## config.mk

```make
export PLATFORM = asap7
export DESIGN_NAME = dmem_arbiter_flat
export DESIGN_NICKNAME = d
export VERILOG_FILES = /design/src/rtl/dmem_arbiter_if.sv /design/src/rtl/dmem_arbiter.sv /design/src/flat_wrapper.sv
export SDC_FILE = /design/constraint.sdc
export NUM_CORES = 1
export LEC_CHECK = 0
export CAP_MARGIN = 20
export CORE_UTILIZATION = 55
export CORNER = BC
export DETAILED_ROUTE_END_ITERATION = 16
export DONT_BUFFER_PORTS = 1
export GPL_ROUTABILITY_DRIVEN = 0
export PLACE_DENSITY = 0.73
export SLEW_MARGIN = 25
export SYNTH_ARGS = -nofsm -noshare
export SYNTH_HDL_FRONTEND = slang
export SYNTH_SLANG_ARGS = --single-unit
```

## constraint.sdc

```tcl
# times in ps, capacitances in fF
create_clock -name CLK -period 260 [get_ports CLK]
set_input_delay 0 -clock CLK [delete_from_list [all_inputs] [get_ports CLK]]
set_output_delay 0 -clock CLK [all_outputs]
set_load 1 [all_outputs]
```

## src/rtl/dmem_arbiter_if.sv

```systemverilog
// Bus bundle between the two data-memory requesters, the arbiter and DataMem.
// The arbiter uses the slave modport; requesters and the memory use master.
interface dmem_arbiter_if;
  logic        req0;
  logic [5:0]  op0;
  logic [31:0] addr0;
  logic [31:0] wdata0;
  logic        gnt0;
  logic        done0;
  logic [31:0] rdata0;

  logic        req1;
  logic [5:0]  op1;
  logic [31:0] addr1;
  logic [31:0] wdata1;
  logic        gnt1;
  logic        done1;
  logic [31:0] rdata1;

  logic [31:0] mem_addr;
  logic [31:0] mem_data;
  logic [5:0]  mem_opcode;
  logic [31:0] mem_out;
  logic        busy;

  modport slave (
    input  req0, op0, addr0, wdata0, req1, op1, addr1, wdata1, mem_out,
    output gnt0, done0, rdata0, gnt1, done1, rdata1,
    output mem_addr, mem_data, mem_opcode, busy
  );

  modport master (
    output req0, op0, addr0, wdata0, req1, op1, addr1, wdata1, mem_out,
    input  gnt0, done0, rdata0, gnt1, done1, rdata1,
    input  mem_addr, mem_data, mem_opcode, busy
  );
endinterface

```

## src/rtl/dmem_arbiter.sv

```systemverilog
// Two-port arbiter for the single-port data memory: each access runs IDLE -> ISSUE -> RESP,
// so a store commits on exactly one edge and load data is registered back to the winner.
module dmem_arbiter #(
  parameter logic [5:0] OP_NOP     = 6'h00,
  parameter bit         FIXED_PRIO = 1'b0
) (
  input logic           CLK,
  input logic           RST,
  dmem_arbiter_if.slave bus
);

  localparam logic [1:0] IDLE  = 2'd0;
  localparam logic [1:0] ISSUE = 2'd1;
  localparam logic [1:0] RESP  = 2'd2;

  logic [1:0]  state_q;
  logic        last_q;
  logic        sel_q;
  logic [5:0]  op_q;
  logic [31:0] mem_addr_q;
  logic [31:0] mem_data_q;
  logic        gnt0_q, gnt1_q;
  logic        done0_q, done1_q;
  logic [31:0] rdata0_q, rdata1_q;
  logic        pick;
  logic        op_load;
  logic        op_valid;

  function automatic logic is_load(input logic [5:0] op);
    return op inside {6'h20, 6'h21, 6'h23, 6'h24, 6'h25};
  endfunction

  function automatic logic is_store(input logic [5:0] op);
    return op inside {6'h28, 6'h29, 6'h2B};
  endfunction

  assign op_load  = is_load(op_q);
  assign op_valid = is_load(op_q) | is_store(op_q);

  // On a tie round-robin hands the slot to the port that did not win last time.
  always_comb begin
    pick = bus.req1;
    if (bus.req0 && bus.req1) begin
      pick = FIXED_PRIO ? 1'b0 : ~last_q;
    end
  end

  always_ff @(posedge CLK) begin
    if (RST) begin
      state_q    <= IDLE;
      last_q     <= 1'b1;
      sel_q      <= 1'b0;
      op_q       <= OP_NOP;
      mem_addr_q <= 32'h0;
      mem_data_q <= 32'h0;
      gnt0_q     <= 1'b0;
      gnt1_q     <= 1'b0;
      done0_q    <= 1'b0;
      done1_q    <= 1'b0;
      rdata0_q   <= 32'h0;
      rdata1_q   <= 32'h0;
    end else begin
      gnt0_q  <= 1'b0;
      gnt1_q  <= 1'b0;
      done0_q <= 1'b0;
      done1_q <= 1'b0;
      case (state_q)
        IDLE: begin
          if (bus.req0 || bus.req1) begin
            sel_q      <= pick;
            last_q     <= pick;
            op_q       <= pick ? bus.op1 : bus.op0;
            mem_addr_q <= pick ? bus.addr1 : bus.addr0;
            mem_data_q <= pick ? bus.wdata1 : bus.wdata0;
            gnt0_q     <= ~pick;
            gnt1_q     <= pick;
            state_q    <= ISSUE;
          end
        end
        ISSUE: state_q <= RESP;
        RESP: begin
          if (sel_q) begin
            rdata1_q <= op_load ? bus.mem_out : 32'h0;
            done1_q  <= 1'b1;
          end else begin
            rdata0_q <= op_load ? bus.mem_out : 32'h0;
            done0_q  <= 1'b1;
          end
          state_q <= IDLE;
        end
        default: state_q <= IDLE;
      endcase
    end
  end

  // Reset overrides the decode so an access cut off mid-ISSUE never writes memory.
  always_comb begin
    bus.mem_opcode = OP_NOP;
    if (!RST) begin
      case (state_q)
        ISSUE:   bus.mem_opcode = op_valid ? op_q : OP_NOP;
        RESP:    bus.mem_opcode = op_load ? op_q : OP_NOP;
        default: bus.mem_opcode = OP_NOP;
      endcase
    end
  end

  assign bus.busy     = (state_q == ISSUE) || (state_q == RESP);
  assign bus.mem_addr = mem_addr_q;
  assign bus.mem_data = mem_data_q;
  assign bus.gnt0     = gnt0_q;
  assign bus.gnt1     = gnt1_q;
  assign bus.done0    = done0_q;
  assign bus.done1    = done1_q;
  assign bus.rdata0   = rdata0_q;
  assign bus.rdata1   = rdata1_q;

endmodule

```

## src/flat_wrapper.sv

```systemverilog
// flat-port wrapper written by rule: the top's interface ports become plain ports
module dmem_arbiter_flat 
#(
  parameter logic [5:0] OP_NOP     = 6'h00,
  parameter bit         FIXED_PRIO = 1'b0
)
  (CLK, RST, bus_req0, bus_op0, bus_addr0, bus_wdata0, bus_req1, bus_op1, bus_addr1, bus_wdata1, bus_mem_out, bus_gnt0, bus_done0, bus_rdata0, bus_gnt1, bus_done1, bus_rdata1, bus_mem_addr, bus_mem_data, bus_mem_opcode, bus_busy);
  dmem_arbiter_if bus_i ();
  input logic CLK;
  input logic RST;
  input wire logic [$bits(bus_i.req0)-1:0] bus_req0;
  input wire logic [$bits(bus_i.op0)-1:0] bus_op0;
  input wire logic [$bits(bus_i.addr0)-1:0] bus_addr0;
  input wire logic [$bits(bus_i.wdata0)-1:0] bus_wdata0;
  input wire logic [$bits(bus_i.req1)-1:0] bus_req1;
  input wire logic [$bits(bus_i.op1)-1:0] bus_op1;
  input wire logic [$bits(bus_i.addr1)-1:0] bus_addr1;
  input wire logic [$bits(bus_i.wdata1)-1:0] bus_wdata1;
  input wire logic [$bits(bus_i.mem_out)-1:0] bus_mem_out;
  output wire logic [$bits(bus_i.gnt0)-1:0] bus_gnt0;
  output wire logic [$bits(bus_i.done0)-1:0] bus_done0;
  output wire logic [$bits(bus_i.rdata0)-1:0] bus_rdata0;
  output wire logic [$bits(bus_i.gnt1)-1:0] bus_gnt1;
  output wire logic [$bits(bus_i.done1)-1:0] bus_done1;
  output wire logic [$bits(bus_i.rdata1)-1:0] bus_rdata1;
  output wire logic [$bits(bus_i.mem_addr)-1:0] bus_mem_addr;
  output wire logic [$bits(bus_i.mem_data)-1:0] bus_mem_data;
  output wire logic [$bits(bus_i.mem_opcode)-1:0] bus_mem_opcode;
  output wire logic [$bits(bus_i.busy)-1:0] bus_busy;
  assign bus_i.req0 = bus_req0;
  assign bus_i.op0 = bus_op0;
  assign bus_i.addr0 = bus_addr0;
  assign bus_i.wdata0 = bus_wdata0;
  assign bus_i.req1 = bus_req1;
  assign bus_i.op1 = bus_op1;
  assign bus_i.addr1 = bus_addr1;
  assign bus_i.wdata1 = bus_wdata1;
  assign bus_i.mem_out = bus_mem_out;
  assign bus_gnt0 = bus_i.gnt0;
  assign bus_done0 = bus_i.done0;
  assign bus_rdata0 = bus_i.rdata0;
  assign bus_gnt1 = bus_i.gnt1;
  assign bus_done1 = bus_i.done1;
  assign bus_rdata1 = bus_i.rdata1;
  assign bus_mem_addr = bus_i.mem_addr;
  assign bus_mem_data = bus_i.mem_data;
  assign bus_mem_opcode = bus_i.mem_opcode;
  assign bus_busy = bus_i.busy;
  dmem_arbiter #(.OP_NOP(OP_NOP), .FIXED_PRIO(FIXED_PRIO)) u_core (.CLK(CLK), .RST(RST), .bus(bus_i));
endmodule
```

# ---- Yosys cells after proc, flatten, opt, wreduce, memory -nomap -nowiden
# Cells that the tools add are included.
# Widths: inputs -> output; s select.
dict set report totals {
  register_bits 142
  out_inout_bits 139
}
dict set report op_classes {
  eq_ne 11
  n_mux 13
  n_bitwise 7
  n_reduce_logical 11
}
# op n
set op_table {}
lappend op_table {{$mux 32} 3}
lappend op_table {{$eq 6x6->1 const B} 8}
lappend op_table {{$mux 6} 4}
lappend op_table {{$pmux 6 s2} 1}
lappend op_table {{$not 1->1} 6}
lappend op_table {{$reduce_and 2->1} 3}
lappend op_table {{$reduce_bool 5->1} 1}
lappend op_table {{$pmux 2 s2} 1}
lappend op_table {{$mux 1} 3}
lappend op_table {{$reduce_bool 3->1} 1}
lappend op_table {{$reduce_or 3->1} 1}
lappend op_table {{$eq 2x1->1 const B} 1}
lappend op_table {{$eq 2x2->1 const B} 1}
lappend op_table {{$logic_not 2->1} 1}
lappend op_table {{$logic_or 1x1->1} 2}
lappend op_table {{$mux 2} 1}
lappend op_table {{$ne 2x1->1 const B} 1}
lappend op_table {{$reduce_or 2->1} 1}
lappend op_table {{$logic_and 1x1->1} 1}
lappend op_table {{$or 1x1->1} 1}

# ---- Depth between registers and ports, before layout
# Gate-level depths: netlist of run 1.
dict set report logic_depth {
  ltp_word 6
  ltp_mapped 7
  mapped_depth_nobuf 5
}

# ---- Worst setup path before layout of run 1
# OpenSTA, ideal clock, no wires.
dict set report synth_path {
  kind {reg2reg}
  from {reg u_core.op_q[0]}
  to {reg u_core.rdata1_q[14] (netlist: u_core.bus.rdata1[14])}
  setup_time_ps 15.1
  arrival_ps 155.3
  slack_ps 89.7
  stages_incl_launch_ff 8
  path_buffers 2
  path_cell_list {DFFHQNx1 > INVx2 > AO21x1 > AND3x1 > BUFx6f > BUFx6f > AND3x1 > OA21x2}
}
dict set report synth_between {
  elab_chain_cells 3
}
# element line
set synth_lines {}
lappend synth_lines {{start, declared} dmem_arbiter.sv:19} ;# logic [5:0] op_q;
lappend synth_lines {{start signal, assigned} dmem_arbiter.sv:72} ;# op_q <= pick ? bus.op1 : bus.op0;
lappend synth_lines {{$eq 6x6->1} dmem_arbiter.sv:30} ;# return op inside {6'h20, 6'h21, 6'h23, 6'h24, 6'h25};
lappend synth_lines {{$reduce_bool 5->1 (*)} dmem_arbiter.sv:30}
lappend synth_lines {{$mux 32 (*)} dmem_arbiter.sv:83} ;# rdata1_q <= op_load ? bus.mem_out : 32'h0;
lappend synth_lines {{end signal, assigned} dmem_arbiter.sv:83}
lappend synth_lines {{end, declared} dmem_arbiter.sv:24} ;# logic [31:0] rdata0_q, rdata1_q;
# Mark *: on every way between the ends. The rest lies on a longest branch, timed or not.
# A chain may end at the register's enable or synchronous reset.

# ---- Worst setup path after layout of run 1
dict set report layout_path {
  from {reg u_core.state_q[0]}
  to {reg u_core.mem_addr_q[7] (netlist: u_core.bus.mem_addr[7])}
}
dict set report layout_between {
  elab_chain_cells 2
}
# element line
set layout_lines {}
lappend layout_lines {{start, declared} dmem_arbiter.sv:16} ;# logic [1:0] state_q;
lappend layout_lines {{start signal, assigned} dmem_arbiter.sv:50} ;# state_q <= IDLE;
lappend layout_lines {{start signal, assigned} dmem_arbiter.sv:77} ;# state_q <= ISSUE;
lappend layout_lines {{start signal, assigned} dmem_arbiter.sv:80} ;# ISSUE: state_q <= RESP;
lappend layout_lines {{$logic_not 2->1} dmem_arbiter.sv:67} ;# case (state_q)
lappend layout_lines {{$reduce_and 2->1 (no line)} -}
lappend layout_lines {{end signal, assigned} dmem_arbiter.sv:73} ;# mem_addr_q <= pick ? bus.addr1 : bus.addr0;
lappend layout_lines {{end, declared} dmem_arbiter.sv:20} ;# logic [31:0] mem_addr_q;
# Every way passes these cells.

==> run metrics, run 1 <==
area grow syn2layout=36.09%; clock buffer count from CTS=17; crit path DAT=335 ps; CTS Buffer Depth=2; crit path max fanout=106; vias in the first global route=7,666; port bufs=0; Top Ports=315; crit-path max cell delay=48 ps; drt first pass iters=4; final hold viol count=87; Filler Cells Inserted=749; First DRT Iteration DRCs=151; Setup-failing EPs final=32; vias=8,951; final hold slack=-34.19 ps; Mean Syn Cell Area=0.1176 µm²; area of the multi-input gates=47.33 µm²; post-synth cell types=22; top cell type's share of synthesized area=41.10%; unrepaired setup endpoints after global routing=no; Core Region=178.6 µm²; largest net degree at the start of global routing=107; PD cells=18,270 nW/µm²; total die area=241.3 µm²; failing checks=negative hold slack, negative setup slack; FP Rows=49; WP data required=313 ps; most common cell after layout, fill and taps aside=BUFx2; CTS sink count=142; Tightest Pin Transition=267.5 ps; Initial Util=56.41%; worst setup margin=-22.62 ps; Post-synth top flop=DFFHQNx1; TritonCTS clock tree=built; sequential area share after synthesis=41.10%; total power=0.002505 W; n_diodes=0; Post-synth ARST share=0%; CTS-repair resized insts=0; die width=15.53 µm; Clock power frac=42.9%; Gate power share=19.5%; Synth warnings=1; sw frac=24.62%; Reg area=41.41 µm²; #FFs+latches synth=142; critical path's slowest cell=DFFHQNx1; crit start category=register; clk_skew=4.192 ps; Setup crit end kind=register; internal power=0.001889 W; layout cell share with drive strength beyond 1=54.33%; status=complete, but fails checks; Final min period=282.6 ps; first-pass GRT wire length=3616 µm; post-synthesis cell area=100.7 µm²; detailed-route wire length per cell=1.953 µm; antenna-violating nets left=0; worst min-delay path class=in -> reg; number of cells on the worst reg-to-reg path=6; Clk Latency, worst-skew pair=62 ps; Root Buffer=BUFx4; DP Wirelength=1552 µm; Max Slew Vio Count=0; Leak Pwr=90.15 nW; H-tree depth=4; Post-CTS Setup Repair Bufs=0; path type of the worst setup path=reg -> reg; Mapped Nets=1,033; commonest non-fill, non-tap cells in the layout=BUFx2, DFFHQNx1, INVx1; P_sw=0.0006167 W; hold path depth=3; part of the cycle the worst path needs=108.7%; area leader, netlist=DFFHQNx1; Core Util, Final=76.77%; Cells after Synth=857; Max Fclk=3538 MHz; Residual DRC=0; Via-to-Cell Ratio=6.650; Die H=15.53 µm; gr usage total=11.34%; CP Cell Sequence=AND2x2 > OAI21x1 > BUFx24 > NAND2x1 > OA211x2 > BUFx2; clk slew on worst S/H paths=12 ps; Peak supply drop=0.007659 V; Sequential Power Share=37.6%; Area contributors post-synth=DFFHQNx1, OA211x2, AND2x2, OA21x2, AND3x1; grt total ovfl=0; final WL=2629 µm; relative slew slack=16.41%; MaxCap Viol Count=0; Layout Nets=1,411
-- power by group through the flow --
| stage | clock [W] | combinational (W) | sequential [W] |
|---|---|---|---|
| 2_1_floorplan | 0 | 0.000302 | 0.000961 |
| 5_1_grt | 0.00110 | 0.000497 | 0.000944 |
| 3_3_place_gp | 0 | 0.000308 | 0.000965 |
| 3_5_place_dp | 0 | 0.000313 | 0.000965 |
| 4_1_cts | 0.00108 | 0.000349 | 0.000941 |
| 6_report | 0.00108 | 0.000488 | 0.000942 |
-- cell families after synthesis --
kind of cell | synth area share (%)
compound gates | 21.56
buf+inv | 11.91
flops | 41.10
other cells | 0.04342
simple gates | 25.38
-- cell usage after synthesis (3+ instances only) --
cell type / number
AND2x2: 78
AND3x1: 73
AO21x1: 71
BUFx2: 49
BUFx3: 5
BUFx4f: 7
BUFx6f: 6
DFFHQNx1: 142
INVx1: 140
INVx2: 3
NAND2x1: 71
NOR2x1: 65
OA211x2: 70
OA21x2: 65
-- layout make-up --
cell class | count | area share (%)
clock buffers | 27 | 4.679
inverters | 143 | 4.604
multi-input cells | 504 | 34.52
well taps | 98 | 2.084
flip-flops and latches | 142 | 30.20
clock inverters | 5 | 0.4998
repair buffers | 426 | 23.38
tie cells | 1 | 0.03190
-- worst max-delay path: cells and delay by family (launching register included) --
kind            cells  cell delay [ps]
simple gates        2               61
compound gates      2               41
buf+inv             2               39
flops               1               48
-- stage by stage --
stage | area [µm²] | worst slack [ps] | cells | hold WS, ps | setup TNS, ps
floorplan | 100.7 | 89.66 | 857 | -3.600 | 0
global placement | 99.90 | 73.80 | 901 | -2.070 | 0
detailed placement | 99.90 | 74.03 | 901 | -2.111 | 0
CTS | 120.6 | 21.70 | 1120 | -49.63 | 0
global route | 137.1 | 15.45 | 1346 | -37.20 | 0
finish | 137.1 | -22.62 | 1346 | -34.19 | -395.7
-- worst paths after layout --
path,from,end,slack (ps)
hold reg to reg,u_core.state_q[1],u_core.state_q[1],50
hold / removal,bus_mem_out[30],u_core.bus.rdata1[30],-34
setup reg to reg,u_core.state_q[0],u_core.bus.mem_addr[7],-23
setup / recovery,u_core.state_q[0],u_core.bus.mem_addr[7],-23
-- registers in the layout (all words and copies together) (netlist names) --
register	cells
u_core.bus.mem_addr	32
u_core.bus.rdata1	32
u_core.state_q	2
u_core.bus.mem_data	32
u_core.bus.gnt1	1
u_core.bus.rdata0	32
u_core.last_q	1
u_core.op_q	6
u_core.sel_q	1
u_core.bus.gnt0	1
u_core.bus.done1	1
u_core.bus.done0	1
-- timing repair --
item	in CTS	in global routing
setup endpoints to repair	0	0
hold buffers	187	226
endpoints found under the hold margin	139	95
-- per-layer routing --
layer	track usage, %	vias up	share of wire (%)	wire, µm
M1	-	3492	-	-
M7	0	-	0	0
M4	5.432	200	11	300
M6	0	0	0	0
M5	5.677	0	7.6	200
M2	23.48	4546	32	850
M3	21.36	713	49	1278
Note: power is estimated with default switching activity, not from simulation.
==> run 2, diff against run 1 <==
--- a/config.mk
+++ b/config.mk
@@ -11,7 +11,7 @@
 export DETAILED_ROUTE_END_ITERATION = 16
 export DONT_BUFFER_PORTS = 1
 export GPL_ROUTABILITY_DRIVEN = 0
-export PLACE_DENSITY = 0.73
+export PLACE_DENSITY = 0.76
 export SLEW_MARGIN = 25
 export SYNTH_ARGS = -nofsm -noshare
 export SYNTH_HDL_FRONTEND = slang
==> constraint.sdc (replaced) <==
# times in ps, capacitances in fF
create_clock -name CLK -period 250 [get_ports CLK]
set_input_delay 0 -clock CLK [delete_from_list [all_inputs] [get_ports CLK]]
set_output_delay 0 -clock CLK [all_outputs]
set_load 1 [all_outputs]
==> run metrics, run 2 (same netlist as run 1, synthesis figures left out) <==
status=complete, but fails checks; failing checks=negative hold slack, negative setup slack; Gate power share=19.1%; crit start category=register; area grow syn2layout=36.15%; antenna-violating nets left=0; worst reg2reg setup slack=-4 ps; Max Slew Vio Count=0; commonest non-fill, non-tap cells in the layout=BUFx2, DFFHQNx1, INVx1; DP Wirelength=1564 µm; worst min-delay path class=in -> reg; cts hold-fix bufs=187; final hold slack=-34.65 ps; M4 wire len=342 µm; clk_skew=3.628 ps; Peak supply drop=0.007733 V; crit path from=u_core.state_q[0]; CTS-repair resized insts=0; Layout Nets=1,412; Filler Cells Inserted=699; MaxCap Viol Count=0; worst setup margin=-3.974 ps; part of the cycle the worst path needs=101.6%; die width=15.53 µm; layout cell share with drive strength beyond 1=54.36%; total die area=241.3 µm²; Core Util, Final=76.80%; hold path start=bus_mem_out[5]; M3 WL post-DR=1367 µm; WL M2=867 µm; sw frac=24.51%; crit path max fanout=143; Post-CTS Setup Repair Bufs=0; detailed-route wire length per cell=2.045 µm; crit path DAT=306 ps; clock buffer count from CTS=17; Final min period=254.0 ps; Setup-failing EPs final=12; Leak Pwr=90.48 nW; Setup crit end kind=register; grt total ovfl=0; Residual DRC=0; internal power=0.001991 W; unrepaired setup endpoints after global routing=no; vias in the first global route=7,696; final WL=2755 µm; drt first pass iters=4; Clk Latency, worst-skew pair=61 ps; first-pass GRT wire length=3744 µm; CTS sink count=142; n_diodes=0; First DRT Iteration DRCs=191; TritonCTS clock tree=built; P_sw=0.0006465 W; clk slew on worst S/H paths=13 ps; vias=9,047; Max Fclk=3937 MHz; Via-to-Cell Ratio=6.716; FP Rows=49; Initial Util=56.41%; PD cells=19,230 nW/µm²; Core Region=178.6 µm²; H-tree depth=4; Critical R2R Launch=u_core.state_q[0]; Root Buffer=BUFx4; path type of the worst setup path=reg -> reg; Clock power frac=43.8%; port bufs=0; Top Ports=315; gr usage total=11.76%; relative slew slack=35.06%; WP data required=302 ps; final hold viol count=84; Tightest Pin Transition=207.8 ps; largest net degree at the start of global routing=144; CTS Buffer Depth=2; most common cell after layout, fill and taps aside=BUFx2; Die H=15.53 µm; Sequential Power Share=37.2%
[run 2: cell types whose count changed in the layout (fill, tap and decap cells not counted)]
cell and change:
BUFx4f -3, BUFx12 +2, BUFx2 +2, CKINVDCx5p33 -1, INVx6 +1
[run 2: critical path, stage by stage, from the launching register on]
cell	delay, ps
DFFHQNx1	47
AND2x2	26
OAI21x1	14
BUFx24	25
NAND2x1	28
OA211x2	24
BUFx2	15
[run 2: power by group through the flow]
stage | Combinational (W) | Clock (W) | Sequential [W]
after floorplan | 0.000314 | 0 | 0.000999
after global placement | 0.000319 | 0 | 0.00100
after detailed placement | 0.000324 | 0 | 0.00100
after CTS | 0.000362 | 0.00115 | 0.000979
after global routing | 0.000518 | 0.00118 | 0.000982
final | 0.000503 | 0.00115 | 0.000980
[run 2: cell type report]
cell class              instances  area [µm²]  area share (%)
well taps                      98       2.858           2.083
clock buffers                  27       6.605           4.815
inverters                     143       6.313           4.602
multi-input cells             504       47.33           34.50
clock inverters                 5      0.4811          0.3508
flip-flops and latches        142       41.41           30.19
repair buffers                427       32.13           23.43
tie cells                       1     0.04374         0.03189
[run 2: path summary, 6_finish.rpt]
check / cells after the start / endpoint
setup / recovery: 6 / u_core.bus.mem_addr[29]
hold / removal: 3 / u_core.bus.rdata1[5]
setup reg to reg: 6 / u_core.bus.mem_addr[29]
hold reg to reg: 1 / u_core.state_q[1]
[run 2: metal layers]
| layer | up-vias | part of all wire, % | track usage [%] |
|---|---|---|---|
| M6 | 4 | 0 | 0 |
| M1 | 3494 | - | - |
| M5 | 4 | 6.4 | 5.039 |
| M7 | - | 0 | 0 |
| M4 | 186 | 12 | 6.191 |
| M3 | 777 | 50 | 22.80 |
| M2 | 4582 | 31 | 23.83 |
[run 2: metrics by stage]
step / TNS, ps / worst slack [ps] / area [µm²] / total power [W] / std cells
CTS: 0 / 9.238 / 120.6 / 0.002493 / 1120
global route: 0 / 8.285 / 137.2 / 0.002682 / 1347
global placement: 0 / 58.43 / 99.90 / 0.001323 / 901
finish: -20.25 / -3.974 / 137.2 / 0.002637 / 1347
floorplan: 0 / 79.66 / 100.7 / 0.001313 / 857
detailed placement: 0 / 60.88 / 99.90 / 0.001328 / 901
